--- src/rtl/ctrl_uart_rx.sv ---
// ctrl_uart_rx: 8N1 UART receiver feeding a small byte FIFO.
// The serial line is synchronised, edge-detected and sampled mid-bit by a
// five-state FSM. Good bytes are pushed into the FIFO one cycle after the
// stop-bit sample. Framing and overflow errors are reported as one-cycle
// pulses.
// Stream handshake: a byte transfers on a rising clock edge where
// o_rx_valid && i_rx_ready. While o_rx_valid is high and i_rx_ready is low,
// o_rx_data holds steady, and o_rx_valid only drops after a pop.
module ctrl_uart_rx #(
  parameter int CLK_DIV    = 104,
  parameter int FIFO_DEPTH = 4
) (
  input  logic       i_clk,
  input  logic       i_rst_n,
  input  logic       i_uart_rx,
  output logic [7:0] o_rx_data,
  output logic       o_rx_valid,
  input  logic       i_rx_ready,
  output logic       o_err_frame,
  output logic       o_err_overflow,
  output logic       o_busy
);

  localparam int CW = $clog2(CLK_DIV);
  localparam int AW = $clog2(FIFO_DEPTH);
  localparam logic [CW-1:0] FULL_LAST = CW'(CLK_DIV - 1);
  localparam logic [CW-1:0] HALF_LAST = CW'((CLK_DIV / 2) - 1);

  typedef enum logic [2:0] {
    S_IDLE  = 3'd0,
    S_START = 3'd1,
    S_DATA  = 3'd2,
    S_STOP  = 3'd3,
    S_BREAK = 3'd4
  } state_t;

  // Input conditioning
  logic r_sync1;
  logic r_sync2;
  logic r_hist;
  logic w_fall;

  // Receiver FSM
  state_t        r_state;
  logic [CW-1:0] r_cnt;
  logic [2:0]    r_bit_idx;
  logic [7:0]    r_shift;
  logic          r_push;
  logic [7:0]    r_push_data;
  logic          r_err_frame;
  logic          w_expire;

  // FIFO
  logic [7:0]  r_mem [FIFO_DEPTH];
  logic [AW:0] r_wr;
  logic [AW:0] r_rd;
  logic        r_ovf;
  logic        w_empty;
  logic        w_full;
  logic        w_pop;
  logic        w_push;

  // Two-flop synchroniser plus one history flop for falling-edge detection
  always_ff @(posedge i_clk or negedge i_rst_n) begin
    if (!i_rst_n) begin
      r_sync1 <= 1'b1;
      r_sync2 <= 1'b1;
      r_hist  <= 1'b1;
    end else begin
      r_sync1 <= i_uart_rx;
      r_sync2 <= r_sync1;
      r_hist  <= r_sync2;
    end
  end

  assign w_fall   = r_hist & ~r_sync2;
  // START waits half a bit so the later samples land mid-bit
  assign w_expire = (r_state == S_START) ? (r_cnt == HALF_LAST)
                                         : (r_cnt == FULL_LAST);

  // Frame FSM: baud counting, bit sampling, push and framing-error pulses
  always_ff @(posedge i_clk or negedge i_rst_n) begin
    if (!i_rst_n) begin
      r_state     <= S_IDLE;
      r_cnt       <= '0;
      r_bit_idx   <= 3'd0;
      r_shift     <= 8'h00;
      r_push      <= 1'b0;
      r_push_data <= 8'h00;
      r_err_frame <= 1'b0;
    end else begin
      r_push      <= 1'b0;
      r_err_frame <= 1'b0;
      case (r_state)
        S_IDLE: begin
          r_cnt <= '0;
          if (w_fall) begin
            r_state <= S_START;
          end
        end
        S_START: begin
          if (w_expire) begin
            r_cnt <= '0;
            if (!r_sync2) begin
              r_state   <= S_DATA;
              r_bit_idx <= 3'd0;
            end else begin
              // Line went back high before mid start bit: treat as a glitch
              r_state <= S_IDLE;
            end
          end else begin
            r_cnt <= r_cnt + 1'b1;
          end
        end
        S_DATA: begin
          if (w_expire) begin
            r_cnt              <= '0;
            r_shift[r_bit_idx] <= r_sync2;
            if (r_bit_idx == 3'd7) begin
              r_state <= S_STOP;
            end else begin
              r_bit_idx <= r_bit_idx + 3'd1;
            end
          end else begin
            r_cnt <= r_cnt + 1'b1;
          end
        end
        S_STOP: begin
          if (w_expire) begin
            r_cnt <= '0;
            if (r_sync2) begin
              r_push      <= 1'b1;
              r_push_data <= r_shift;
              r_state     <= S_IDLE;
            end else begin
              r_err_frame <= 1'b1;
              r_state     <= S_BREAK;
            end
          end else begin
            r_cnt <= r_cnt + 1'b1;
          end
        end
        S_BREAK: begin
          // A held-low line reports one framing error, then waits for idle
          r_cnt <= '0;
          if (r_sync2) begin
            r_state <= S_IDLE;
          end
        end
        default: begin
          r_cnt   <= '0;
          r_state <= S_IDLE;
        end
      endcase
    end
  end

  assign w_empty = (r_wr == r_rd);
  assign w_full  = (r_wr[AW] != r_rd[AW]) && (r_wr[AW-1:0] == r_rd[AW-1:0]);
  assign w_pop   = ~w_empty & i_rx_ready;
  // A pop in the same cycle frees the head slot, so a full FIFO still accepts
  assign w_push  = r_push & (~w_full | w_pop);

  // Byte FIFO storage, pointers and overflow pulse
  always_ff @(posedge i_clk or negedge i_rst_n) begin
    if (!i_rst_n) begin
      for (int i = 0; i < FIFO_DEPTH; i++) begin
        r_mem[i] <= 8'h00;
      end
      r_wr  <= '0;
      r_rd  <= '0;
      r_ovf <= 1'b0;
    end else begin
      if (w_push) begin
        r_mem[r_wr[AW-1:0]] <= r_push_data;
        r_wr                <= r_wr + 1'b1;
      end
      if (w_pop) begin
        r_rd <= r_rd + 1'b1;
      end
      r_ovf <= r_push & w_full & ~w_pop;
    end
  end

  assign o_rx_data      = r_mem[r_rd[AW-1:0]];
  assign o_rx_valid     = ~w_empty;
  assign o_err_frame    = r_err_frame;
  assign o_err_overflow = r_ovf;
  assign o_busy         = (r_state != S_IDLE);

endmodule
--- config.mk ---
export PLATFORM = asap7
export DESIGN_NAME = ctrl_uart_rx
export DESIGN_NICKNAME = d
export VERILOG_FILES = /design/src/rtl/ctrl_uart_rx.sv
export SDC_FILE = /design/constraint.sdc
export NUM_CORES = 1
export LEC_CHECK = 0
export ABC_CLOCK_PERIOD_IN_PS = 278
export BUFFER_PORTS_ARGS = -buffer_cell BUFx2_ASAP7_75t_R
export CAP_MARGIN = 5
export CORE_MARGIN = 1
export CORE_UTILIZATION = 40
export CORNER = BC
export CTS_BUF_LIST = BUFx8_ASAP7_75t_R BUFx16f_ASAP7_75t_R
export CTS_CLUSTER_DIAMETER = 10
export DETAILED_ROUTE_END_ITERATION = 8
export GPL_TIMING_DRIVEN = 0
export SLEW_MARGIN = 20
export SYNTH_ARGS = -nofsm -noshare
export SYNTH_HDL_FRONTEND = slang
export SYNTH_SLANG_ARGS = --single-unit
--- constraint.sdc ---
# times in ps, capacitances in fF
create_clock -name i_clk -period 278 [get_ports i_clk]
set_input_delay 27.8 -clock i_clk [delete_from_list [all_inputs] [get_ports i_clk]]
set_output_delay 27.8 -clock i_clk [all_outputs]
set_load 10 [all_outputs]
==> out/summary.txt, run 1 <==
Status -> completed
CTS root buf -> BUFx8
Fin crit share -> 0.856
DR WL/cell -> 1.59 um
Fin Clk Skew -> 2.34 ps
Largest family of logic cells by synthesized area -> simple AND/OR/NAND/NOR gates
Max Cap Violations -> 0
Die area -> 190 um2
CP Buf/Inv Count -> 3
Core footprint -> 137 um2
Total Nets Final -> 479
Crit path kind -> reg2out
Compound-Gate Fraction of Synth Area -> 0.175
Final ANT Viol Nets -> 0
DIE WIDTH -> 13.8 um
Netlist cell types -> 39
Worst R2R Setup Slack -> 55 ps
H-tree levels -> 3
Slew margin rel. -> 0.788
Final setup viols -> 0
DP Worst Slack -> 58.1 ps
Post-synthesis cell count -> 372
Maximum clock frequency -> 4.20 GHz
Leak -> 37.8 nW
Routed vias/inst -> 6.04
Power Density -> 13900 nW/um2
Share of cells above drive strength 1 -> 0.290
CTS tree -> done
Cell family with most CP delay -> buffers and inverters
R2R depth -> 8
Seq/Total Area, Yosys -> 0.497
Final hold violation count -> 0
First-pass GRT wire length -> 1490 um
Max Slew Vio Count -> 0
Crit-path max cell delay -> 42 ps
Initial core utilization -> 0.407
GRT overflow -> 0
Critical Path Most Common Cell -> BUFx2
Critical path endpoint category -> output pin
Post-synthesis adder-cell area fraction -> 0
Setup TNS -> 0 ps
XOR/XNOR Fraction of Synth Area -> 0.0293
Clock latency on the worst-skew pair -> 41 ps
CTS sink cnt -> 73
Pre-Repair DR Iteration Count -> 2
Die height -> 13.8 um
Worst R2R Start -> r_wr[0]$_DFFE_PN0P_
Yosys warnings -> 1
Vias in the first global route -> 3185
DP Wirelength -> 647 um
WL final -> 900 um
First DRT Iteration DRCs -> 60
Worst-path clk slew -> 12 ps
Num ports -> 16
IO buf count -> 15
Slew of the pin with the lowest slew margin -> 67.9 ps
Post-layout minimum cycle time -> 238 ps
Vias post-DR -> 3419
Hold WC Path Type -> in2async
CTS max path bufs -> 2
Layout area overhead -> 17.5%
ANT cells -> 0
Placer Congestion -> 0.504
Syn avg cell area -> 0.150 um2
Critical path cell sequence -> BUFx6f > BUFx2 > NAND2x1 > OA211x2 > AO21x1 > BUFx2
Largest net degree at the start of global routing -> 74
Postcts setup bufs -> 0
Slowest cell on the critical path -> DFFASRHQNx1
Residual DRC -> 0
FF+latch count, synth -> 73
Setup crit start kind -> register
Total GRT Usage -> 0.0602
Peak VDD IR -> 4.79 mV
R2r endpoint -> r_mem[6]$_DFFE_PN0P_
Worst path arrival time -> 210 ps
Num CTS Buffers -> 9
RSZ-0062 raised after global routing -> false
Final worst slack -> 40.0 ps
Crit path max fanout -> 10
Rows -> 43
Worst path required time -> 250 ps
Simple-gate portion of the synthesized area -> 0.219
Synthesized cell area -> 55.7 um2
-- synthesized netlist by cell type --
master	number	area share
DFFASRHQNx1	73	0.50
NAND2x1	50	0.079
INVx1	41	0.032
OA21x2	29	0.053
AND2x2	23	0.036
AOI21x1	21	0.044
AO21x1	19	0.030
OR3x1	15	0.024
AND3x1	14	0.022
NOR2x1	11	0.017
OA211x2	10	0.021
BUFx2	8	0.010
OAI21x1	7	0.015
BUFx6f	6	0.016
OR4x1	5	0.0092
OR2x2	4	0.0063
XNOR2x2	4	0.012
XOR2x2	4	0.012
AND5x1	3	0.0063
AND2x4	2	0.0052
BUFx12f	2	0.0094
BUFx3	2	0.0031
OAI22x1	2	0.0052
XNOR2x1	2	0.0063
AND4x1	1	0.0018
AND4x2	1	0.0021
AO221x1	1	0.0026
AO22x1	1	0.0024
AO32x1	1	0.0021
BUFx4f	1	0.0021
BUFx8	1	0.0031
INVx2	1	0.0010
INVx3	1	0.0013
NOR2x2	1	0.0026
OR3x2	1	0.0018
OR3x4	1	0.0024
OR4x2	1	0.0021
OR5x1	1	0.0021
TIEHIx1	1	0.00079
-- power breakdown --
group | internal, mW | switching, mW
clock network | 0.170 | 0.148
logic | 0.109 | 0.150
registers | 0.306 | 0.0233
-- what timing repair did --
item	CTS	global route
endpoints found under the hold margin	1	17
resized for setup	0	0
hold buffers	2	1
-- per-stage QoR --
stage	instances	cell area, um2	utilization	power [mW]	hold slack, ps
3_5_place_dp	545	62.4	0.457	0.589	29.1
4_1_cts	563	64.7	0.474	0.910	8.32
5_1_grt	566	65.4	0.479	0.940	4.36
2_1_floorplan	444	58.8	-	0.558	2.01
3_3_place_gp	545	62.4	0.457	0.588	28.9
6_report	566	65.4	0.479	0.907	5.61
-- registers in the layout, indices dropped and copies added (netlist names) --
name	flops
o_err_overflow	1
r_state	3
r_hist	1
r_push	1
r_rd	3
r_sync1	1
r_wr	3
r_mem	32
o_err_frame	1
r_sync2	1
r_push_data	8
r_shift	8
r_bit_idx	3
r_cnt	7
-- worst max path at each step --
stage | startpoint | endpoint | slack, ps | cells past startpoint
after global placement | r_wr[0]$_DFFE_PN0P_ | r_mem[6]$_DFFE_PN0P_ | 59 | 8
after detailed placement | r_wr[0]$_DFFE_PN0P_ | r_mem[6]$_DFFE_PN0P_ | 58 | 8
after global routing | r_rd[1]$_DFFE_PN0P_ | o_rx_data[6] | 32 | 6
after floorplan | r_wr[0]$_DFFE_PN0P_ | r_mem[6]$_DFFE_PN0P_ | 71 | 8
after CTS | r_rd[1]$_DFFE_PN0P_ | o_rx_data[3] | 39 | 6
final | r_rd[1]$_DFFE_PN0P_ | o_rx_data[4] | 40 | 6
-- final cells by class --
cell class	count	area, um2
Tie cell	73	3.19
Buffer	20	2.45
Clock inverter	6	0.394
Tap cell	86	2.51
Sequential cell	73	27.7
Multi-Input combinational cell	235	23.6
Inverter	43	1.92
Timing Repair Buffer	20	1.95
Fill cell	736	71.2
Clock buffer	10	1.75
-- per-layer routing --
metal / global-route usage / vias to the layer above / routed length, um
M1: - / 1351 / -
M2: 0.135 / 1930 / 376
M3: 0.119 / 117 / 452
M4: 0.0157 / 21 / 48
M5: 0.0262 / 0 / 23
M6: 0 / 0 / 0
M7: 0 / - / 0
-- kinds of logic after synthesis --
| family | Yosys count |
|---|---|
| other | 1 |
| xor gates and xnor gates | 10 |
| DFF | 73 |
| and+or+nand+nor | 134 |
| AOI/OAI and AO/OA | 91 |
| buffers and inverters | 63 |
-- layout by cell type (no fill, tap or decap), types with 3 or more instances in the layout --
cell type    count
AND2x2          23
XNOR2x2          4
NOR2x1          11
NAND2x1         50
AND5x1           3
DFFASRHQNx1     73
INVx1           41
AOI21x1         21
OR4x1            5
OA21x2          29
INVx2            5
OR2x2            4
TIEHIx1         73
BUFx8           11
AND3x1          14
BUFx2           26
AO21x1          19
OR3x1           15
BUFx6f           6
XOR2x2           4
OAI21x1          7
OA211x2         10
(Power assumes the default switching activity.)
==> inputs of run 2 (changes only) <==
- CELL_PAD_IN_SITES_DETAIL_PLACEMENT: default -> 1
- CELL_PAD_IN_SITES_GLOBAL_PLACEMENT: default -> 2
- GPL_TIMING_DRIVEN: 0 -> default
- PLACE_DENSITY_LB_ADDON: default -> 0.1
==> run 2 against run 1 <==
Compared with the run above: setup slack worse by 9.6 ps; final area fell by 3.7%; sequential power is 5% higher; non-clock buffer count shrank 16; flip-flop and latch count stayed put; register-to-register slack got worse by 13 ps; fmax fell by 3.9%; clock power is 2% higher; first-iteration DRC count is 12% higher; critical path depth is 1 lower; clock skew rose by 0.074 ps; count of clock-buffer cells in the layout rose by 1.
==> out/summary.txt, run 2 (synthesis gave the netlist of run 1 again) <==
CTS tree -> done (unchanged)
CP Buf/Inv Count -> 2 (was 3)
Largest net degree at the start of global routing -> 35 (was 74)
Final hold violation count -> 0 (unchanged)
Crit path kind -> reg2out (unchanged)
Share of cells above drive strength 1 -> 0.261 (was 0.290)
Initial core utilization -> 0.407 (unchanged)
Vias in the first global route -> 3200 (was 3185)
Core footprint -> 137 um2 (unchanged)
DP Wirelength -> 686 um (was 647 um)
Post_cts resized -> 0 (unchanged)
DR WL/cell -> 1.77 um (was 1.59 um)
H-tree levels -> 3 (unchanged)
Vias post-DR -> 3426 (was 3419)
DIE WIDTH -> 13.8 um (unchanged)
Worst R2R Setup Slack -> 42 ps (was 55 ps)
Placer Congestion -> 0.514 (was 0.504)
Setup crit start kind -> register (unchanged)
Largest Register -> r_mem (unchanged)
Routed wl M3 -> 486 um (was 452 um)
Layout area overhead -> 13.1% (was 17.5%)
Rows -> 43 (unchanged)
CTS sink cnt -> 73 (unchanged)
Residual DRC -> 0 (unchanged)
Wl on M2 -> 412 um (was 376 um)
Hold WC Path Type -> in2async (unchanged)
RSZ-0062 raised after global routing -> false (unchanged)
Total GRT Usage -> 0.0666 (was 0.0602)
Num CTS Buffers -> 9 (unchanged)
Fin crit share -> 0.890 (was 0.856)
Crit-path max cell delay -> 46 ps (was 42 ps)
Clock latency on the worst-skew pair -> 41 ps (about the same)
Status -> completed (unchanged)
Num ports -> 16 (unchanged)
Leak -> 34.6 nW (was 37.8 nW)
Critical path cell sequence -> BUFx3 > NOR2x1 > AO21x1 > AO21x1 > BUFx2 (was BUFx6f > BUFx2 > NAND2x1 > OA211x2 > AO21x1 > BUFx2)
WL final -> 975 um (was 900 um)
IO buf count -> 15 (unchanged)
Top Registers -> r_mem: 32 flops, r_push_data: 8 flops, r_shift: 8 flops (unchanged)
Cell family with most CP delay -> buffers and inverters (unchanged)
Crit path max fanout -> 34 (was 10)
Final ANT Viol Nets -> 0 (unchanged)
Final Power -> 0.891 mW (was 0.907 mW)
Largest register FFs -> 32 (unchanged)
GRT overflow -> 0 (unchanged)
Total Nets Final -> 463 (was 479)
Max Cap Violations -> 0 (unchanged)
Slowest cell on the critical path -> DFFASRHQNx1 (unchanged)
Die height -> 13.8 um (unchanged)
Maximum clock frequency -> 4.04 GHz (was 4.20 GHz)
Critical Path Most Common Cell -> AO21x1 (was BUFx2)
Final setup viols -> 0 (unchanged)
ANT cells -> 0 (unchanged)
Slew margin rel. -> 0.682 (was 0.788)
Dpl cells -> 532 (was 545)
Slew of the pin with the lowest slew margin -> 102 ps (was 67.9 ps)
Worst path arrival time -> 220 ps (was 210 ps)
Max Slew Vio Count -> 0 (unchanged)
CTS max path bufs -> 2 (unchanged)
Post-layout minimum cycle time -> 248 ps (was 238 ps)
CTS root buf -> BUFx8 (unchanged)
Fin Clk Skew -> 2.41 ps (was 2.34 ps)
Routed vias/inst -> 6.23 (was 6.04)
Final instance area -> 63.0 um2 (was 65.4 um2)
Worst path required time -> 250 ps (about the same)
First-pass GRT wire length -> 1610 um (was 1490 um)
First DRT Iteration DRCs -> 67 (was 60)
Peak VDD IR -> 4.77 mV (was 4.79 mV)
Die area -> 190 um2 (unchanged)
Final std cells w/o fill -> 550 (was 566)
Worst-path clk slew -> 11 ps (was 12 ps)
WL M4 -> 51 um (was 48 um)
Commonest non-fill, non-tap cells in the layout -> DFFASRHQNx1 (73), TIEHIx1 (73), NAND2x1 (50), INVx1 (43), OA21x2 (29) (was DFFASRHQNx1 (73), TIEHIx1 (73), NAND2x1 (50), INVx1 (41), OA21x2 (29))
Pre-Repair DR Iteration Count -> 2 (unchanged)
Placed Area -> 60.7 um2 (was 62.4 um2)
Critical path endpoint category -> output pin (unchanged)
Power Density -> 14100 nW/um2 (was 13900 nW/um2)
Setup TNS -> 0 ps (unchanged)
run 2: cell types whose count changed in the layout (fill, tap and decap cells not counted), sizes merged:
cell	delta
BUF	-15
INV	-1
run 2: routing by layer:
metal,vias up,global-route usage,part of all wire
M7,-,0,0
M6,0,0,0
M5,0,0.0251,0.026
M4,21,0.0184,0.052
M3,109,0.130,0.50
M2,1975,0.154,0.42
M1,1321,-,-
run 2: final timing paths:
kind,from,depth (start not counted),to
worst max-delay path,r_rd[1]$_DFFE_PN0P_,5,o_rx_data[6]
worst min-delay path,i_rst_n,1,r_shift[6]$_DFFE_PN0P_
worst max register to register,r_state[2]$_DFFE_PN0P_,5,r_push_data[4]$_DFFE_PN0P_
worst min register to register,r_sync1$_DFF_PN1_,1,r_sync2$_DFF_PN1_
max in group asynchronous,i_rst_n,2,r_mem[31]$_DFFE_PN0P_
min in group i_clk,i_uart_rx,3,r_sync1$_DFF_PN1_
run 2: timing repair:
action,4_1_cts,5_1_grt
hold buffers,2,0
endpoints found under the hold margin,1,0
setup buffers,0,0
run 2: cell type report:
type                    count  area [um2]
well taps                  86        2.51
fillers                   882        73.7
clock buffers              11        1.92
inverters                  43        1.92
repair buffers             24        1.91
multi-input cells         235        23.6
tie cells                  73        3.19
flip-flops and latches     73        27.7
clock inverters             5       0.262
run 2: power breakdown:
part / leakage, nW / switching (mW) / internal [mW]
sequential: 8.04 / 0.0406 / 0.306
combinational: 24.7 / 0.132 / 0.0879
clock: 1.80 / 0.142 / 0.183
total: 34.6 / 0.314 / 0.577
run 2: per-stage QoR:
step,hold WS (ps),util,worst slack (ps)
after floorplan,2.01,-,70.7
after global placement,28.9,0.444,51.5
after detailed placement,28.9,0.444,47.0
after CTS,2.30,0.461,30.3
after global routing,2.56,0.461,21.3
final,2.53,0.461,30.4
==> inputs of run 3 (changes only) <==
- CELL_PAD_IN_SITES_DETAIL_PLACEMENT: 1 -> default
- CELL_PAD_IN_SITES_GLOBAL_PLACEMENT: 2 -> default
- CORE_UTILIZATION: 40 -> 45
- PLACE_DENSITY_LB_ADDON: 0.1 -> default
==> run 3 against run 2 <==
Compared with the run above: fmax up 0.58%; hold slack better by 1.3 ps; via count down 1.4%; final area down 0.14%; cell count down 1.1%; combinational power down 2%; power up 0.37%; clock power up 2%; die area down 9.5%; utilization up 6.5 points; critical path depth unchanged; setup slack better by 1.4 ps.
==> out/summary.txt, run 3 (synthesis gave the netlist of run 1 again) <==
Status -> completed (unchanged)
Largest net degree at the start of global routing -> 41 (was 35)
Max Slew Vio Count -> 0 (unchanged)
H-tree levels -> 3 (unchanged)
Commonest non-fill, non-tap cells in the layout -> DFFASRHQNx1 (73), TIEHIx1 (73), NAND2x1 (50), INVx1 (41), OA21x2 (29) (was DFFASRHQNx1 (73), TIEHIx1 (73), NAND2x1 (50), INVx1 (43), OA21x2 (29))
Residual DRC -> 0 (unchanged)
Initial core utilization -> 0.466 (was 0.407)
Leak -> 34.7 nW (was 34.6 nW)
# hold bufs at CTS -> 2 (unchanged)
WHS -> 3.82 ps (was 2.53 ps)
R2r endpoint -> r_push_data[2]$_DFFE_PN0P_ (was r_push_data[4]$_DFFE_PN0P_)
IO buf count -> 15 (unchanged)
# fillers -> 647 (was 882)
Max Cap Violations -> 0 (unchanged)
Slew margin rel. -> 0.588 (was 0.682)
Crit path max fanout -> 34 (unchanged)
Routed vias/inst -> 6.21 (was 6.23)
Num CTS Buffers -> 9 (unchanged)
First-pass GRT wire length -> 1450 um (was 1610 um)
CTS sink cnt -> 73 (unchanged)
Share of cells above drive strength 1 -> 0.265 (was 0.261)
Total Nets Final -> 463 (unchanged)
DIE WIDTH -> 13.1 um (was 13.8 um)
Fin crit share -> 0.885 (was 0.890)
Final Power -> 0.894 mW (was 0.891 mW)
Core footprint -> 120 um2 (was 137 um2)
CTS tree -> done (unchanged)
DP Wirelength -> 615 um (was 686 um)
Post-layout minimum cycle time -> 246 ps (was 248 ps)
Largest register FFs -> 32 (unchanged)
Die height -> 13.1 um (was 13.8 um)
First DRT Iteration DRCs -> 53 (was 67)
Final ANT Viol Nets -> 0 (unchanged)
Postcts setup bufs -> 0 (unchanged)
Worst path arrival time -> 218 ps (was 220 ps)
DR WL/cell -> 1.59 um (was 1.77 um)
CTS max path bufs -> 2 (unchanged)
Worst path required time -> 250 ps (about the same)
Setup crit start kind -> register (unchanged)
Worst R2R Setup Slack -> 43 ps (was 42 ps)
Vias in the first global route -> 3091 (was 3200)
Worst-path clk slew -> 12 ps (was 11 ps)
Largest Register -> r_mem (unchanged)
Power Density -> 14200 nW/um2 (was 14100 nW/um2)
Pre-Repair DR Iteration Count -> 2 (unchanged)
Layout area overhead -> 13.0% (was 13.1%)
Worst setup startpoint -> r_rd[1]$_DFFE_PN0P_ (unchanged)
Slew of the pin with the lowest slew margin -> 132 ps (was 102 ps)
Vias post-DR -> 3378 (was 3426)
Critical path endpoint category -> output pin (unchanged)
Rows -> 40 (was 43)
Final hold violation count -> 0 (unchanged)
Crit path kind -> reg2out (unchanged)
Fin util -> 0.526 (was 0.461)
Crit path to -> o_rx_data[6] (unchanged)
ANT cells -> 0 (unchanged)
WL final -> 866 um (was 975 um)
Fin Clk Skew -> 2.24 ps (was 2.41 ps)
Peak VDD IR -> 6.36 mV (was 4.77 mV)
Worst R2R Start -> r_state[2]$_DFFE_PN0P_ (unchanged)
Maximum clock frequency -> 4.06 GHz (was 4.04 GHz)
Num ports -> 16 (unchanged)
Setup TNS -> 0 ps (unchanged)
Top Registers -> r_mem: 32 flops, r_push_data: 8 flops, r_shift: 8 flops (unchanged)
R2R depth -> 5 (unchanged)
GRT overflow -> 0 (unchanged)
CTS root buf -> BUFx8 (unchanged)
Die area -> 172 um2 (was 190 um2)
Final setup viols -> 0 (unchanged)
Hold WC Path Type -> in2async (unchanged)
Total GRT Usage -> 0.0637 (was 0.0666)
Clock latency on the worst-skew pair -> 40 ps (was 41 ps)
Post_cts resized -> 0 (unchanged)
Placer Congestion -> 0.514 (unchanged)
RSZ-0062 raised after global routing -> false (unchanged)
-- run 3: cell count changes in the layout (fill, tap and decap cells not counted) --
cell	change
INVx1	-2
INVx4	+1
INVx3	+2
INVx2	-1
-- run 3: layout make-up --
cell class / instances / area (um2) / share of cell area
timing repair buffer: 24 / 1.91 / 0.0304
multi-input combinational: 235 / 23.6 / 0.375
tie: 73 / 3.19 / 0.0508
clock inverter: 5 / 0.350 / 0.00556
inverter: 43 / 1.92 / 0.0306
sequential: 73 / 27.7 / 0.440
tap: 80 / 2.33 / 0.0371
clock buffer: 11 / 1.92 / 0.0306
-- run 3: worst max-delay path, cell delays in order, from the launching register on --
cell and delay, ps:
DFFASRHQNx1 46, BUFx3 41, NAND2x1 9, OA211x2 28, AO21x1 16, BUFx2 25
-- run 3: worst min path at each step --
stage,startpoint,to,slack (ps),cells past startpoint
CTS,i_uart_rx,r_sync1$_DFF_PN1_,9,3
global placement,i_uart_rx,r_sync1$_DFF_PN1_,29,1
finish,i_rst_n,r_shift[6]$_DFFE_PN0P_,4,1
global route,i_uart_rx,r_sync1$_DFF_PN1_,8,3
floorplan,i_rst_n,r_hist$_DFF_PN1_,2,0
detailed placement,i_uart_rx,r_sync1$_DFF_PN1_,29,1
-- run 3: routing by layer --
layer,vias up,global-route usage,part of all wire,routed length [um]
M1,1320,-,-,-
M2,1928,0.148,0.42,368
M3,108,0.125,0.50,432
M4,22,0.0165,0.048,42
M5,0,0.0235,0.027,23
M6,0,0,0,0
M7,-,0,0,0
-- run 3: where the power goes --
| part | switching, mW | internal [mW] |
|---|---|---|
| Sequential | 0.0408 | 0.306 |
| Clock | 0.146 | 0.186 |
| Combinational | 0.128 | 0.0875 |
| Total | 0.315 | 0.579 |
-- run 3: stage by stage --
step	area, um2	std cells	worst slack, ps
after floorplan	58.8	444	70.7
after global placement	60.5	526	47.9
after global routing	62.9	544	23.8
final	62.9	544	31.9
after CTS	62.9	544	31.3
after detailed placement	60.5	526	45.8
